[src/rtl/accel_pkg.sv]
// ADXL345 register map, config values and FSM
// encoding shared by the SPI reader slice.
package accel_pkg;

  localparam logic [7:0] ADDR_DATA_FORMAT = 8'h31;
  localparam logic [7:0] ADDR_BW_RATE     = 8'h2C;
  localparam logic [7:0] ADDR_POWER_CTL   = 8'h2D;
  localparam logic [7:0] ADDR_DATAX0      = 8'h32;

  localparam logic [7:0] VAL_DATA_FORMAT  = 8'h04;
  localparam logic [7:0] VAL_BW_RATE      = 8'h0A;
  localparam logic [7:0] VAL_POWER_CTL    = 8'h08;

  localparam int CMD_R_BIT  = 7;
  localparam int CMD_MB_BIT = 6;

  localparam logic [5:0] WR_BITS = 6'd16;

  typedef enum logic [2:0] {
    RESET_WAIT,
    CFG_FMT,
    CFG_RATE,
    CFG_PWR,
    IDLE,
    READ
  } state_e;

  function automatic logic [7:0] burst_rd_cmd(
    input logic [7:0] addr
  );
    logic [7:0] c;
    c = addr;
    c[CMD_R_BIT]  = 1'b1;
    c[CMD_MB_BIT] = 1'b1;
    return c;
  endfunction

endpackage

[src/rtl/accel_spi_reader_if.sv]
// SPI pins plus sample outputs of the
// accelerometer reader, bundled for the top.
interface accel_spi_reader_if #(
  parameter int DATA_WIDTH = 8
);
  logic                  spi_cs_n;
  logic                  spi_sclk;
  logic                  spi_mosi;
  logic                  spi_miso;
  logic [DATA_WIDTH-1:0] datax0;
  logic [DATA_WIDTH-1:0] datax1;
  logic [DATA_WIDTH-1:0] datay0;
  logic [DATA_WIDTH-1:0] datay1;
  logic                  data_valid;
  logic                  init_done;
  logic                  busy;

  modport master (
    output spi_cs_n, spi_sclk, spi_mosi,
    output datax0, datax1, datay0, datay1,
    output data_valid, init_done, busy,
    input  spi_miso
  );

  modport slave (
    input  spi_cs_n, spi_sclk, spi_mosi,
    input  datax0, datax1, datay0, datay1,
    input  data_valid, init_done, busy,
    output spi_miso
  );
endinterface

[src/rtl/accel_spi_reader_shift.sv]
// Mode-3 SPI shifter: one CS frame of N bits,
// MSB-first TX, MISO shifted into an RX word.
module spi_shift_engine #(
  parameter int CLK_DIV = 25,
  parameter int RXW     = 32
) (
  input  logic           clk,
  input  logic           rst_n,
  input  logic           start_i,
  input  logic [5:0]     nbits_i,
  input  logic [15:0]    tx_i,
  input  logic           miso_i,
  output logic           cs_n_o,
  output logic           sclk_o,
  output logic           mosi_o,
  output logic [RXW-1:0] rx_o,
  output logic           done_o
);

  localparam int DW = $clog2(CLK_DIV);

  logic           act_q;
  logic           cs_q;
  logic           sclk_q;
  logic           mosi_q;
  logic [DW-1:0]  div_q;
  logic [6:0]     ph_q;
  logic [6:0]     last_q;
  logic [15:0]    tx_q;
  logic [RXW-1:0] rx_q;
  logic           wrap;
  logic [6:0]     ph_nx;

  // half-period boundary and final phase detect
  always_comb begin
    wrap   = act_q && (div_q == DW'(CLK_DIV - 1));
    ph_nx  = ph_q + 7'd1;
    done_o = wrap && (ph_q == last_q);
  end

  // phase 0 lead-in, odd phases SCLK low,
  // even phases SCLK high, last phase trail-out
  always_ff @(posedge clk) begin
    if (!rst_n) begin
      act_q  <= 1'b0;
      cs_q   <= 1'b1;
      sclk_q <= 1'b1;
      mosi_q <= 1'b0;
      div_q  <= '0;
      ph_q   <= '0;
      last_q <= '0;
      tx_q   <= '0;
      rx_q   <= '0;
    end else if (!act_q) begin
      if (start_i) begin
        act_q  <= 1'b1;
        cs_q   <= 1'b0;
        sclk_q <= 1'b1;
        mosi_q <= tx_i[15];
        tx_q   <= {tx_i[14:0], 1'b0};
        div_q  <= '0;
        ph_q   <= '0;
        last_q <= {nbits_i, 1'b1};
      end
    end else begin
      div_q <= wrap ? '0 : div_q + DW'(1);
      if (wrap) begin
        ph_q <= ph_nx;
        if (done_o) begin
          act_q  <= 1'b0;
          cs_q   <= 1'b1;
          sclk_q <= 1'b1;
          mosi_q <= 1'b0;
        end else if (ph_nx == last_q) begin
          sclk_q <= 1'b1;
        end else if (ph_nx[0]) begin
          sclk_q <= 1'b0;
          if (ph_nx != 7'd1) begin
            mosi_q <= tx_q[15];
            tx_q   <= {tx_q[14:0], 1'b0};
          end
        end else begin
          sclk_q <= 1'b1;
          rx_q   <= {rx_q[RXW-2:0], miso_i};
        end
      end
    end
  end

  assign cs_n_o = cs_q;
  assign sclk_o = sclk_q;
  assign mosi_o = mosi_q;
  assign rx_o   = rx_q;

endmodule

[src/rtl/accel_spi_reader.sv]
// ADXL345 configure-then-poll reader: FSM,
// sample timer and glitch-free output bytes.
module accel_spi_reader
  import accel_pkg::*;
#(
  parameter int DATA_WIDTH    = 8,
  parameter int CLK_DIV       = 25,
  parameter int SAMPLE_PERIOD = 500000
) (
  input logic               clk,
  input logic               rst_n,
  accel_spi_reader_if.master bus
);

  localparam int GAP = 2 * CLK_DIV;
  localparam int CW  = $clog2(GAP);
  localparam int TW  = $clog2(SAMPLE_PERIOD);
  localparam int RXW = 4 * DATA_WIDTH;
  localparam logic [5:0] RD_BITS = 6'(8 + RXW);

  state_e              state_q, state_d;
  logic [CW-1:0]       cnt_q, cnt_d;
  logic                sent_q, sent_d;
  logic                pend_q, pend_d;
  logic [TW-1:0]       tmr_q, tmr_d;
  logic [DATA_WIDTH-1:0] x0_q, x1_q, y0_q, y1_q;
  logic                dv_q;
  logic                init_q;

  logic                tick;
  logic                gap_ok;
  logic                start;
  logic                again;
  logic [5:0]          nbits;
  logic [15:0]         tx;
  logic                eng_done;
  logic [RXW-1:0]      rx;
  logic                cs_n;
  logic                sclk;
  logic                mosi;

  assign tick   = tmr_q == TW'(SAMPLE_PERIOD - 1);
  assign gap_ok = cnt_q == CW'(GAP - 1);
  assign again  = pend_q | tick;

  // state register
  always_ff @(posedge clk) begin
    if (!rst_n) state_q <= RESET_WAIT;
    else        state_q <= state_d;
  end

  // next-state: walk the config writes,
  // then alternate IDLE/READ on timer ticks
  always_comb begin
    state_d = state_q;
    unique case (state_q)
      RESET_WAIT: if (gap_ok)   state_d = CFG_FMT;
      CFG_FMT:    if (eng_done) state_d = CFG_RATE;
      CFG_RATE:   if (eng_done) state_d = CFG_PWR;
      CFG_PWR:    if (eng_done) state_d = IDLE;
      IDLE:       if (tick)     state_d = READ;
      READ:       if (eng_done && !again)
                    state_d = IDLE;
      default:    state_d = RESET_WAIT;
    endcase
  end

  // per-state transaction word and launch
  always_comb begin
    tx    = '0;
    nbits = WR_BITS;
    unique case (state_q)
      CFG_FMT:  tx = {ADDR_DATA_FORMAT, VAL_DATA_FORMAT};
      CFG_RATE: tx = {ADDR_BW_RATE, VAL_BW_RATE};
      CFG_PWR:  tx = {ADDR_POWER_CTL, VAL_POWER_CTL};
      READ: begin
        tx    = {burst_rd_cmd(ADDR_DATAX0), 8'h00};
        nbits = RD_BITS;
      end
      default: tx = '0;
    endcase
    start = (state_q inside {CFG_FMT, CFG_RATE, CFG_PWR, READ})
         && !sent_q && gap_ok;
  end

  // gap counter saturates at GAP-1 while CS is
  // high; one tick may queue behind a read
  always_comb begin
    cnt_d  = cnt_q;
    sent_d = sent_q;
    pend_d = pend_q;
    tmr_d  = '0;
    if (!sent_q && !gap_ok) cnt_d = cnt_q + CW'(1);
    if (start) sent_d = 1'b1;
    if (state_q == READ && tick && sent_q) pend_d = 1'b1;
    if (eng_done) begin
      sent_d = 1'b0;
      cnt_d  = '0;
    end
    if (eng_done && state_q == READ) pend_d = 1'b0;
    if (state_q inside {IDLE, READ})
      tmr_d = tick ? '0 : tmr_q + TW'(1);
  end

  // sequencing registers
  always_ff @(posedge clk) begin
    if (!rst_n) begin
      cnt_q  <= '0;
      sent_q <= 1'b0;
      pend_q <= 1'b0;
      tmr_q  <= '0;
    end else begin
      cnt_q  <= cnt_d;
      sent_q <= sent_d;
      pend_q <= pend_d;
      tmr_q  <= tmr_d;
    end
  end

  // outputs move only on the CS-rise edge of
  // a read, so a sample is never half-updated
  always_ff @(posedge clk) begin
    if (!rst_n) begin
      x0_q   <= '0;
      x1_q   <= '0;
      y0_q   <= '0;
      y1_q   <= '0;
      dv_q   <= 1'b0;
      init_q <= 1'b0;
    end else begin
      dv_q <= eng_done && state_q == READ;
      if (eng_done && state_q == READ) begin
        x0_q <= rx[RXW-1 -: DATA_WIDTH];
        x1_q <= rx[RXW-1-DATA_WIDTH -: DATA_WIDTH];
        y0_q <= rx[2*DATA_WIDTH-1 -: DATA_WIDTH];
        y1_q <= rx[DATA_WIDTH-1:0];
      end
      if (eng_done && state_q == CFG_PWR)
        init_q <= 1'b1;
    end
  end

  spi_shift_engine #(
    .CLK_DIV (CLK_DIV),
    .RXW     (RXW)
  ) u_eng (
    .clk     (clk),
    .rst_n   (rst_n),
    .start_i (start),
    .nbits_i (nbits),
    .tx_i    (tx),
    .miso_i  (bus.spi_miso),
    .cs_n_o  (cs_n),
    .sclk_o  (sclk),
    .mosi_o  (mosi),
    .rx_o    (rx),
    .done_o  (eng_done)
  );

  assign bus.spi_cs_n   = cs_n;
  assign bus.spi_sclk   = sclk;
  assign bus.spi_mosi   = mosi;
  assign bus.busy       = ~cs_n;
  assign bus.datax0     = x0_q;
  assign bus.datax1     = x1_q;
  assign bus.datay0     = y0_q;
  assign bus.datay1     = y1_q;
  assign bus.data_valid = dv_q;
  assign bus.init_done  = init_q;

endmodule
[src/flat_wrapper.sv]
// flat-port wrapper written by rule: the top's interface ports become plain ports
module accel_spi_reader_flat import accel_pkg::*;
#(
  parameter int DATA_WIDTH    = 8,
  parameter int CLK_DIV       = 25,
  parameter int SAMPLE_PERIOD = 500000
)
  (clk, rst_n, bus_spi_cs_n, bus_spi_sclk, bus_spi_mosi, bus_datax0, bus_datax1, bus_datay0, bus_datay1, bus_data_valid, bus_init_done, bus_busy, bus_spi_miso);
  accel_spi_reader_if #(.DATA_WIDTH(DATA_WIDTH)) bus_i ();
  input logic clk;
  input logic rst_n;
  output wire logic [$bits(bus_i.spi_cs_n)-1:0] bus_spi_cs_n;
  output wire logic [$bits(bus_i.spi_sclk)-1:0] bus_spi_sclk;
  output wire logic [$bits(bus_i.spi_mosi)-1:0] bus_spi_mosi;
  output wire logic [$bits(bus_i.datax0)-1:0] bus_datax0;
  output wire logic [$bits(bus_i.datax1)-1:0] bus_datax1;
  output wire logic [$bits(bus_i.datay0)-1:0] bus_datay0;
  output wire logic [$bits(bus_i.datay1)-1:0] bus_datay1;
  output wire logic [$bits(bus_i.data_valid)-1:0] bus_data_valid;
  output wire logic [$bits(bus_i.init_done)-1:0] bus_init_done;
  output wire logic [$bits(bus_i.busy)-1:0] bus_busy;
  input wire logic [$bits(bus_i.spi_miso)-1:0] bus_spi_miso;
  assign bus_spi_cs_n = bus_i.spi_cs_n;
  assign bus_spi_sclk = bus_i.spi_sclk;
  assign bus_spi_mosi = bus_i.spi_mosi;
  assign bus_datax0 = bus_i.datax0;
  assign bus_datax1 = bus_i.datax1;
  assign bus_datay0 = bus_i.datay0;
  assign bus_datay1 = bus_i.datay1;
  assign bus_data_valid = bus_i.data_valid;
  assign bus_init_done = bus_i.init_done;
  assign bus_busy = bus_i.busy;
  assign bus_i.spi_miso = bus_spi_miso;
  accel_spi_reader #(.DATA_WIDTH(DATA_WIDTH), .CLK_DIV(CLK_DIV), .SAMPLE_PERIOD(SAMPLE_PERIOD)) u_core (.clk(clk), .rst_n(rst_n), .bus(bus_i));
endmodule
[config.mk]
export PLATFORM = asap7
export DESIGN_NAME = accel_spi_reader_flat
export DESIGN_NICKNAME = d
export VERILOG_FILES = /design/src/rtl/accel_pkg.sv /design/src/rtl/accel_spi_reader_if.sv /design/src/rtl/accel_spi_reader_shift.sv /design/src/rtl/accel_spi_reader.sv /design/src/flat_wrapper.sv
export SDC_FILE = /design/constraint.sdc
export NUM_CORES = 1
export LEC_CHECK = 0
export ABC_AREA = 0
export BUFFER_PORTS_ARGS = -buffer_cell BUFx2_ASAP7_75t_R
export CAP_MARGIN = 20
export CORE_ASPECT_RATIO = 1.1
export CORE_UTILIZATION = 28
export CORNER = BC
export DETAILED_ROUTE_END_ITERATION = 16
export PLACE_DENSITY = 0.49
export REMOVE_ABC_BUFFERS = 1
export SYNTH_ARGS = -nofsm -noshare
export SYNTH_HDL_FRONTEND = slang
export SYNTH_SLANG_ARGS = --single-unit
export TNS_END_PERCENT = 50
[constraint.sdc]
# times in ps, capacitances in fF
create_clock -name clk -period 245 [get_ports clk]
set_clock_uncertainty 5 [all_clocks]
set_input_delay 49 -clock clk [delete_from_list [all_inputs] [get_ports clk]]
set_output_delay 49 -clock clk [all_outputs]
set_load 5 [all_outputs]
==> impl_metrics.yaml, run 1 <==
cts:
  cts_buffers: 17
  cts_tree: "done"
  cts-root-buf: "BUFx4"
  cts_sinks: 129
  cts_setup_buffers: 0
  clk_latency_ps: 64
  htreeDepth: 4
  clkTransAtPathRegs_ps: 15
  max-clock-path-buffers: 2
final_layout:
  layout.nets: 706
  layout.cells.non_filler: 850
  stdcell_area_um2: 101
  final_common_cell: "DFFHQNx1"
  layout_common_cells: "DFFHQNx1, INVx1, BUFx3"
  syn2layout_area_growth_pct: 17.6
  drive_above_1_share_pct: 35.3
  antenna_cells: 0
timing:
  whs_ps: 12.6
  worst_pin_slew_ps: 73.9
  grt_setup_unrepaired: "yes"
  max_slew_margin_pct: 76.9
  period_needed_ps: 241
  hold_violations: 0
  finalMaxSlewViolations: 0
  setup_viol: 0
  fin_setup_tns_ps: 0
  post-route-period-util_pct: 98.4
  fmax_mhz: 4150
critical_path:
  startpoint_type: "flip-flop"
  r2r-start: "u_core.u_eng.ph_q[2]"
  crit_buf_inv: 1
  path_class: "reg -> reg"
  crit_arrival_ps: 289
  reg2reg_depth: 7
  cp.depth: 7
  slowest_delay_ps: 47
  cp_top_family: "simple AND/OR/NAND/NOR gates"
  critPathMaxFanout: 32
  crit_path_end_kind: "flip-flop"
  r2r_end: "u_core.u_eng.rx_o[23]"
  crit_start: "u_core.u_eng.ph_q[2]"
  crit_chain: "OR4x2 -> BUFx3 -> NOR3x1 -> OR4x1 -> AO31x2 -> OR2x6 -> OA211x2"
  r2r_slack_ps: 4
  crit_required_ps: 293
  crit_path_top_delay_cell: "DFFHQNx1"
  endpoint: "u_core.u_eng.rx_o[23]"
place:
  gp_congestion: 0.523
  port_buffers: 40
  place_area_um2: 94.4
  placed_cells: 817
  hpwl_um: 1160
global_routing:
  grt_pass1_vias: 5511
  grt_pass1_wl_um: 2620
  grt_max_degree: 33
  overflow: 0
  grt_use_total_pct: 5.29
route:
  drt_iter0_drc: 139
  vias_per_cell: 6.80
  drc_errors: 0
  wl_per_cell_um: 1.89
  postRouteAntennaNets: 0
  routed-via-count: 5776
  drt_first_pass_iters: 4
  wl_um: 1610
yosys:
  syn_inst: 631
  ys_types: 38
  synth_seq_area_share_pct: 43.7
  ys_ff_latch: 129
  ys_warn_count: 1
  synth_area_leader_cell: "DFFHQNx1"
  netlist_area_um2: 86.1
  synth_top_area_share_pct: 43.7
  syn_avg_cell_area_um2: 0.136
  synthTopCellsByArea: "DFFHQNx1, OA211x2, OAI21x1, OAI22x1, INVx1"
die:
  die_height_um: 20.4
  floorplan.initialDensity_pct: 28.5
  num_rows: 67
  die-width_um: 18.7
  io_pins: 41
  die_area_um2: 381
  core_area_um2: 302
run_status:
  status: "finished clean"
power_and_ir_drop:
  power.density_nw_per_um2: 16700
  leakagePower_nw: 66.4
  ir_drop_mv: 7.28
worst_hold_path:
  min_path_type: "in -> reg"
job:
  max-cap-violations: 0
-- routing by layer --
layer	routed length (µm)	track usage, %
M7	0	0
M6	0	0
M5	32	1.54
M4	89	1.50
M3	787	10.5
M2	697	12.2
-- flip-flops by register name, indices dropped and copies added, names as in the netlist, 3 cells and up --
signal / flops
u_core.bus.datay1: 8
u_core.bus.datay0: 8
u_core.state_q: 3
u_core.tmr_q: 19
u_core.bus.datax0: 8
u_core.bus.datax1: 8
u_core.u_eng.div_q: 5
u_core.u_eng.last_q: 3
u_core.u_eng.ph_q: 7
u_core.u_eng.rx_o: 32
u_core.u_eng.tx_q: 14
u_core.cnt_q: 6
-- Yosys cell counts --
| master | instances |
|---|---|
| OA211x2 | 47 |
| AOI21x1 | 7 |
| NOR2x1 | 17 |
| OA22x2 | 2 |
| OR3x1 | 15 |
| AND3x1 | 32 |
| AO32x1 | 2 |
| OR4x1 | 13 |
| BUFx2 | 29 |
| AO31x2 | 4 |
| AND2x4 | 1 |
| NOR3x1 | 1 |
| XNOR2x1 | 1 |
| AO221x1 | 1 |
| OA21x2 | 15 |
| AND4x1 | 8 |
| BUFx6f | 4 |
| AND2x2 | 21 |
| OAI21x1 | 47 |
| OA31x2 | 1 |
| OR5x1 | 10 |
| OR4x2 | 1 |
| NAND2x1 | 20 |
| DFFHQNx1 | 129 |
| OAI22x1 | 32 |
| XNOR2x2 | 6 |
| AOI221x1 | 6 |
| AO211x2 | 1 |
| BUFx3 | 8 |
| NAND3x1 | 1 |
| XOR2x2 | 5 |
| BUFx4f | 3 |
| OR2x6 | 1 |
| AO21x1 | 16 |
| INVx1 | 101 |
| OR2x2 | 15 |
| AND5x1 | 5 |
| AOI211x1 | 3 |
-- tightest hold or removal path: cells and delay by family --
family,cells,cell delay [ps]
buf+inv,2,23
compound gates,1,21
-- through the flow --
| step | setup slack [ps] | total power [mW] | util [%] |
|---|---|---|---|
| global route | -1.11 | 1.73 | 33.5 |
| detailed placement | 3.97 | 0.853 | 31.3 |
| CTS | 1.33 | 1.70 | 33.4 |
| global placement | 7.84 | 0.852 | 31.3 |
| finish | 3.81 | 1.69 | 33.5 |
| floorplan | -126 | 0.838 | - |
-- power by group --
part           switching, mW  internal [mW]  total (mW)
clock                  0.427          0.442       0.869
combinational         0.0185        0.00988      0.0284
sequential           0.00209          0.796       0.798
total                  0.448           1.25        1.69
-- area by class of cell --
| type | count | area [µm²] |
|---|---|---|
| fill | 1413 | 201 |
| clock buffer | 17 | 3.37 |
| multi-input combinational | 357 | 40.7 |
| clock inverter | 15 | 2.81 |
| timing repair buffer | 97 | 8.35 |
| sequential | 129 | 37.6 |
| inverter | 101 | 4.42 |
| tap | 134 | 3.91 |
-- cell families (layout without fill, tap and decap cells) --
kind of cell	count (synthesis)	count (layout)	share of synthesized area [%]
AOI/OAI and AO/OA	184	184	26.9
and+or+nand+nor	161	161	17.6
xor gates and xnor gates	12	12	2.25
DFF	129	129	43.7
buffers and inverters	145	230	9.49
-- how the worst min path moves through the flow --
stage / slack (ps) / cells after the start / to / from
6_report: 13 / 3 / u_core.u_eng.rx_o[0] / bus_spi_miso
5_1_grt: 9 / 3 / u_core.u_eng.rx_o[0] / bus_spi_miso
4_1_cts: 12 / 3 / u_core.u_eng.ph_q[5] / rst_n
3_5_place_dp: 31 / 1 / u_core.bus.datay1[3] / u_core.bus.datay1[3]
3_3_place_gp: 30 / 1 / u_core.bus.datax0[2] / u_core.bus.datax0[2]
2_1_floorplan: 30 / 1 / u_core.bus.datax0[0] / u_core.bus.datax0[0]
-- repair_timing --
action | 4_1_cts | 5_1_grt
endpoints found under the setup margin | 0 | 32
hold endpoints to repair | 1 | 0
resized for setup | 0 | 6
hold buffers | 1 | 0
Note: power is estimated with default switching activity, not from simulation.
==> run 2, diff against run 1 <==
Settings changed: CORE_ASPECT_RATIO 1.1 to 1.4, CORE_UTILIZATION 28 to 55, PLACE_DENSITY 0.49 to 0.8.
==> run 2 against run 1 <==
  * Setup slack lost 1.7 ps
  * Global-route usage rose by 3.2 points
  * Highest routed layer unchanged
  * Register-to-register slack lost 2 ps
  * Combinational power shrank 9.2%
  * Largest power group unchanged
  * Non-clock buffer count is 9 lower
  * Critical endpoint is now u_core.u_eng.rx_o[3]
==> impl_metrics.yaml, run 2 (synthesis results as in run 1) <==
run_status:
  status: "finished clean"
power_and_ir_drop:
  power.density_nw_per_um2: 17500
  ir_drop_mv: 14.4
  leakagePower_nw: 65.7
critical_path:
  critPathMaxFanout: 32
  path_class: "reg -> reg"
  crit_start: "u_core.u_eng.ph_q[0]"
  crit_arrival_ps: 291
  startpoint_type: "flip-flop"
  crit_path_end_kind: "flip-flop"
  r2r-start: "u_core.u_eng.ph_q[0]"
  reg2reg_depth: 7
  crit_required_ps: 293
timing:
  hold_violations: 0
  worst_pin_slew_ps: 78.0
  period_needed_ps: 243
  grt_setup_unrepaired: "no"
  finalMaxSlewViolations: 0
  worst_slack_ps: 2.09
  setup_viol: 0
  post-route-period-util_pct: 99.1
  fin_setup_tns_ps: 0
  max_slew_margin_pct: 75.6
  fmax_mhz: 4120
final_layout:
  layout_common_cells: "DFFHQNx1, INVx1, OAI21x1, OA211x2, BUFx2"
  largest_reg_flops: 32
  antenna_cells: 0
  syn2layout_area_growth_pct: 16.9
  layout.nets: 697
  drive_above_1_share_pct: 34.2
  n_fill_cell: 724
  final_common_cell: "DFFHQNx1"
worst_hold_path:
  min_path_type: "in -> reg"
  holdPathStages: 3
  hold_path.startpoint: "bus_spi_miso"
global_routing:
  overflow: 0
  grt_use_total_pct: 8.50
  grt_pass1_vias: 5479
  grt_pass1_wl_um: 2420
  grt_max_degree: 58
route:
  vias_per_cell: 6.92
  drc_errors: 0
  wl_per_cell_um: 1.77
  routed-via-count: 5643
  postRouteAntennaNets: 0
  drt_iter0_drc: 132
  drt_first_pass_iters: 3
  wl_um: 1440
cts:
  cts_sinks: 129
  cts_buffers: 17
  max-clock-path-buffers: 2
  cts-root-buf: "BUFx4"
  clk_latency_ps: 62
  clkTransAtPathRegs_ps: 14
  htreeDepth: 4
  cts_tree: "done"
die:
  core_area_um2: 154
  floorplan.initialDensity_pct: 56.0
  die-width_um: 12.6
  io_pins: 41
  die_height_um: 16.8
  num_rows: 54
  die_area_um2: 211
place:
  gp_congestion: 0.568
  pre_cts_slack_ps: -2.45
  port_buffers: 40
  hpwl_um: 1030
job:
  max-cap-violations: 0
## run 2: through the flow
stage / area [µm²] / power, mW / utilization [%] / hold slack (ps) / cells
detailed placement: 92.9 / 0.850 / 60.5 / 30.5 / 781
finish: 101 / 1.76 / 65.5 / 13.4 / 815
global route: 101 / 1.79 / 65.5 / 11.5 / 815
CTS: 100 / 1.76 / 65.4 / 0.282 / 813
floorplan: 82.3 / 0.838 / - / 29.6 / 587
global placement: 92.9 / 0.849 / 60.5 / 30.3 / 781
## run 2: worst max-delay path: stages, from the launching register on
cell and delay (ps):
DFFHQNx2 50, OR4x2 38, BUFx3 17, NOR3x1 9
OR4x1 23, AO31x2 29, OR2x6 29, OA211x2 25
## run 2: final cells by class
class,instances,area (µm²),area share [%]
sequential,129,37.6,37.4
clock inverter,14,3.65,3.62
timing repair buffer,88,7.63,7.58
tap,108,3.15,3.13
inverter,101,4.42,4.39
clock buffer,18,3.81,3.78
multi-input combinational,357,40.3,40.1
## run 2: where the power goes
part           switching (mW)  internal [mW]  leakage, nW
Sequential            0.00207          0.796         21.2
Combinational          0.0175        0.00833         39.2
Clock                   0.436          0.500         5.24
## run 2: path summary, 6_finish.rpt
| path | endpoint | slack [ps] |
|---|---|---|
| setup / recovery | u_core.u_eng.rx_o[3] | 2 |
| setup reg to reg | u_core.u_eng.rx_o[3] | 2 |
| hold reg to reg | u_core.bus.datax1[4] | 30 |
| hold / removal | u_core.u_eng.rx_o[0] | 13 |
## run 2: layer usage
| layer | track usage [%] | vias up | wire [µm] |
|---|---|---|---|
| M3 | 19.2 | 214 | 791 |
| M7 | 0 | - | 0 |
| M4 | 2.13 | 41 | 89 |
| M6 | 0 | 0 | 0 |
| M1 | - | 2314 | - |
| M5 | 2.70 | 0 | 34 |
| M2 | 17.0 | 3074 | 524 |
## run 2: repair_timing
item,CTS,global route
setup buffers,0,1
endpoints found under the hold margin,0,1
gates resized for setup,0,2
hold buffers,0,1
setup endpoints to repair,0,46
==> run 3, diff against run 2 <==
Settings changed: CORE_UTILIZATION 55 to 62, PLACE_DENSITY 0.8 to 0.85.
Clock period 245 ps to 305 ps, I/O delays scaled along.
==> run 3 against run 2 <==
  * Critical path depth down 1
  * Via count up 0.67%
  * Maximum frequency down 9.7%
  * Register-to-register slack better by 34 ps
  * Setup slack better by 34 ps
  * Sequential share of layout area up 1.4 points
  * Sequential power down 20%
  * Core utilization up 5.7 points
  * Largest power group unchanged
  * Highest routed layer unchanged
==> impl_metrics.yaml, run 3 (synthesis results as in run 1) <==
run_status:
  status: "finished clean"
critical_path:
  cp_top_family: "simple AND/OR/NAND/NOR gates"
  r2r_end: "u_core.u_eng.rx_o[20]"
  path_class: "reg -> reg"
  crit_path_end_kind: "flip-flop"
  crit_buf_inv: 0
  crit_path_top_delay_cell: "DFFHQNx1"
  crit_arrival_ps: 322
  startpoint_type: "flip-flop"
  slowest_delay_ps: 56
  r2r-start: "u_core.u_eng.ph_q[0]"
  reg2reg_depth: 6
  r2r_slack_ps: 36
  crit_chain: "OR4x2 -> AND2x2 -> OR4x1 -> AO31x2 -> OR2x6 -> OA211x2"
  critPathMaxFanout: 32
  crit_required_ps: 358
timing:
  post-route-period-util_pct: 88.2
  max_slew_margin_pct: 69.5
  worst_pin_slew_ps: 97.7
  finalMaxSlewViolations: 0
  fmax_mhz: 3720
  period_needed_ps: 269
  grt_setup_unrepaired: "no"
  setup_viol: 0
  hold_violations: 0
  fin_setup_tns_ps: 0
  whs_ps: 15.9
place:
  hpwl_um: 981
  gp_congestion: 0.561
  port_buffers: 40
power_and_ir_drop:
  leakagePower_nw: 61.3
  total_power_mw: 1.51
  power.density_nw_per_um2: 15600
  ir_drop_mv: 7.84
global_routing:
  grt_pass1_vias: 5400
  overflow: 0
  grt_pass1_wl_um: 2430
  grt_use_total_pct: 9.60
  grt_max_degree: 49
final_layout:
  drive_above_1_share_pct: 30.7
  regArea_um2: 37.6
  layout.nets: 664
  largest_reg_flops: 32
  syn2layout_area_growth_pct: 12.6
  final_common_cell: "DFFHQNx1"
  layout_common_cells: "DFFHQNx1, INVx1, OAI21x1, OA211x2, BUFx2"
  multiInputGateArea_um2: 40.3
  antenna_cells: 0
  n_fill_cell: 603
route:
  drt_iter0_drc: 186
  wl_per_cell_um: 1.86
  m3_length_um: 777
  postRouteAntennaNets: 0
  dr.max_layer_used: "M5"
  drc_errors: 0
  vias_per_cell: 7.32
  m4_length_um: 108
  drt_first_pass_iters: 4
  wl_um: 1440
  routedLengthm2_um: 517
  routed-via-count: 5681
worst_hold_path:
  holdPathStages: 2
  hold_end: "u_core.u_eng.rx_o[0]"
  min_path_type: "in -> reg"
  hold_path.startpoint: "bus_spi_miso"
cts:
  cts_resized: 0
  cts_buffers: 17
  max-clock-path-buffers: 2
  clk_latency_ps: 61
  cts_tree: "done"
  cts-root-buf: "BUFx4"
  clkTransAtPathRegs_ps: 12
  hold_buffers: 0
  cts_setup_buffers: 0
  htreeDepth: 4
  cts_sinks: 129
die:
  num_rows: 51
  die_area_um2: 191
  io_pins: 41
  die_height_um: 15.9
  floorplan.initialDensity_pct: 63.2
  die-width_um: 12.0
  core_area_um2: 136
job:
  max-cap-violations: 0
-- run 3: area by class of cell --
| cell class | count | area share (%) |
|---|---|---|
| sequential | 129 | 38.8 |
| clock inverter | 8 | 1.47 |
| tap | 102 | 3.07 |
| multi-input combinational | 357 | 41.5 |
| timing repair buffer | 55 | 4.66 |
| clock buffer | 24 | 5.88 |
| inverter | 101 | 4.56 |
-- run 3: worst max-delay path by stage --
stage | from | endpoint | cells after the start
detailed placement | u_core.u_eng.ph_q[0] | u_core.u_eng.rx_o[23] | 6
floorplan | u_core.u_eng.act_q | u_core.bus.datax0[0] | 5
CTS | u_core.u_eng.ph_q[0] | u_core.u_eng.rx_o[5] | 7
global route | u_core.u_eng.ph_q[0] | u_core.u_eng.rx_o[26] | 6
finish | u_core.u_eng.ph_q[0] | u_core.u_eng.rx_o[20] | 6
global placement | u_core.u_eng.ph_q[0] | u_core.u_eng.rx_o[19] | 6
-- run 3: power by group --
| part | switching, mW | internal [mW] | leakage [nW] |
|---|---|---|---|
| combinational | 0.0139 | 0.00588 | 33.9 |
| clock | 0.298 | 0.555 | 6.22 |
| sequential | 0.00169 | 0.640 | 21.2 |
| total | 0.314 | 1.20 | 61.3 |
-- run 3: per-layer routing --
layer | vias to the layer above | global-route usage, %
M1 | 2247 | -
M2 | 3116 | 20.1
M3 | 278 | 21.2
M4 | 40 | 2.46
M5 | 0 | 2.59
M6 | 0 | 0
M7 | - | 0
-- run 3: per-stage QoR --
| step | cell area, µm² | setup WS (ps) | std cells | utilization (%) |
|---|---|---|---|---|
| 2_1_floorplan | 82.3 | -65.9 | 587 | - |
| 3_3_place_gp | 89.8 | 39.4 | 744 | 66.0 |
| 3_5_place_dp | 89.8 | 35.6 | 744 | 66.0 |
| 4_1_cts | 96.9 | 38.6 | 776 | 71.2 |
| 5_1_grt | 96.9 | 28.4 | 776 | 71.2 |
| 6_report | 96.9 | 36.0 | 776 | 71.2 |
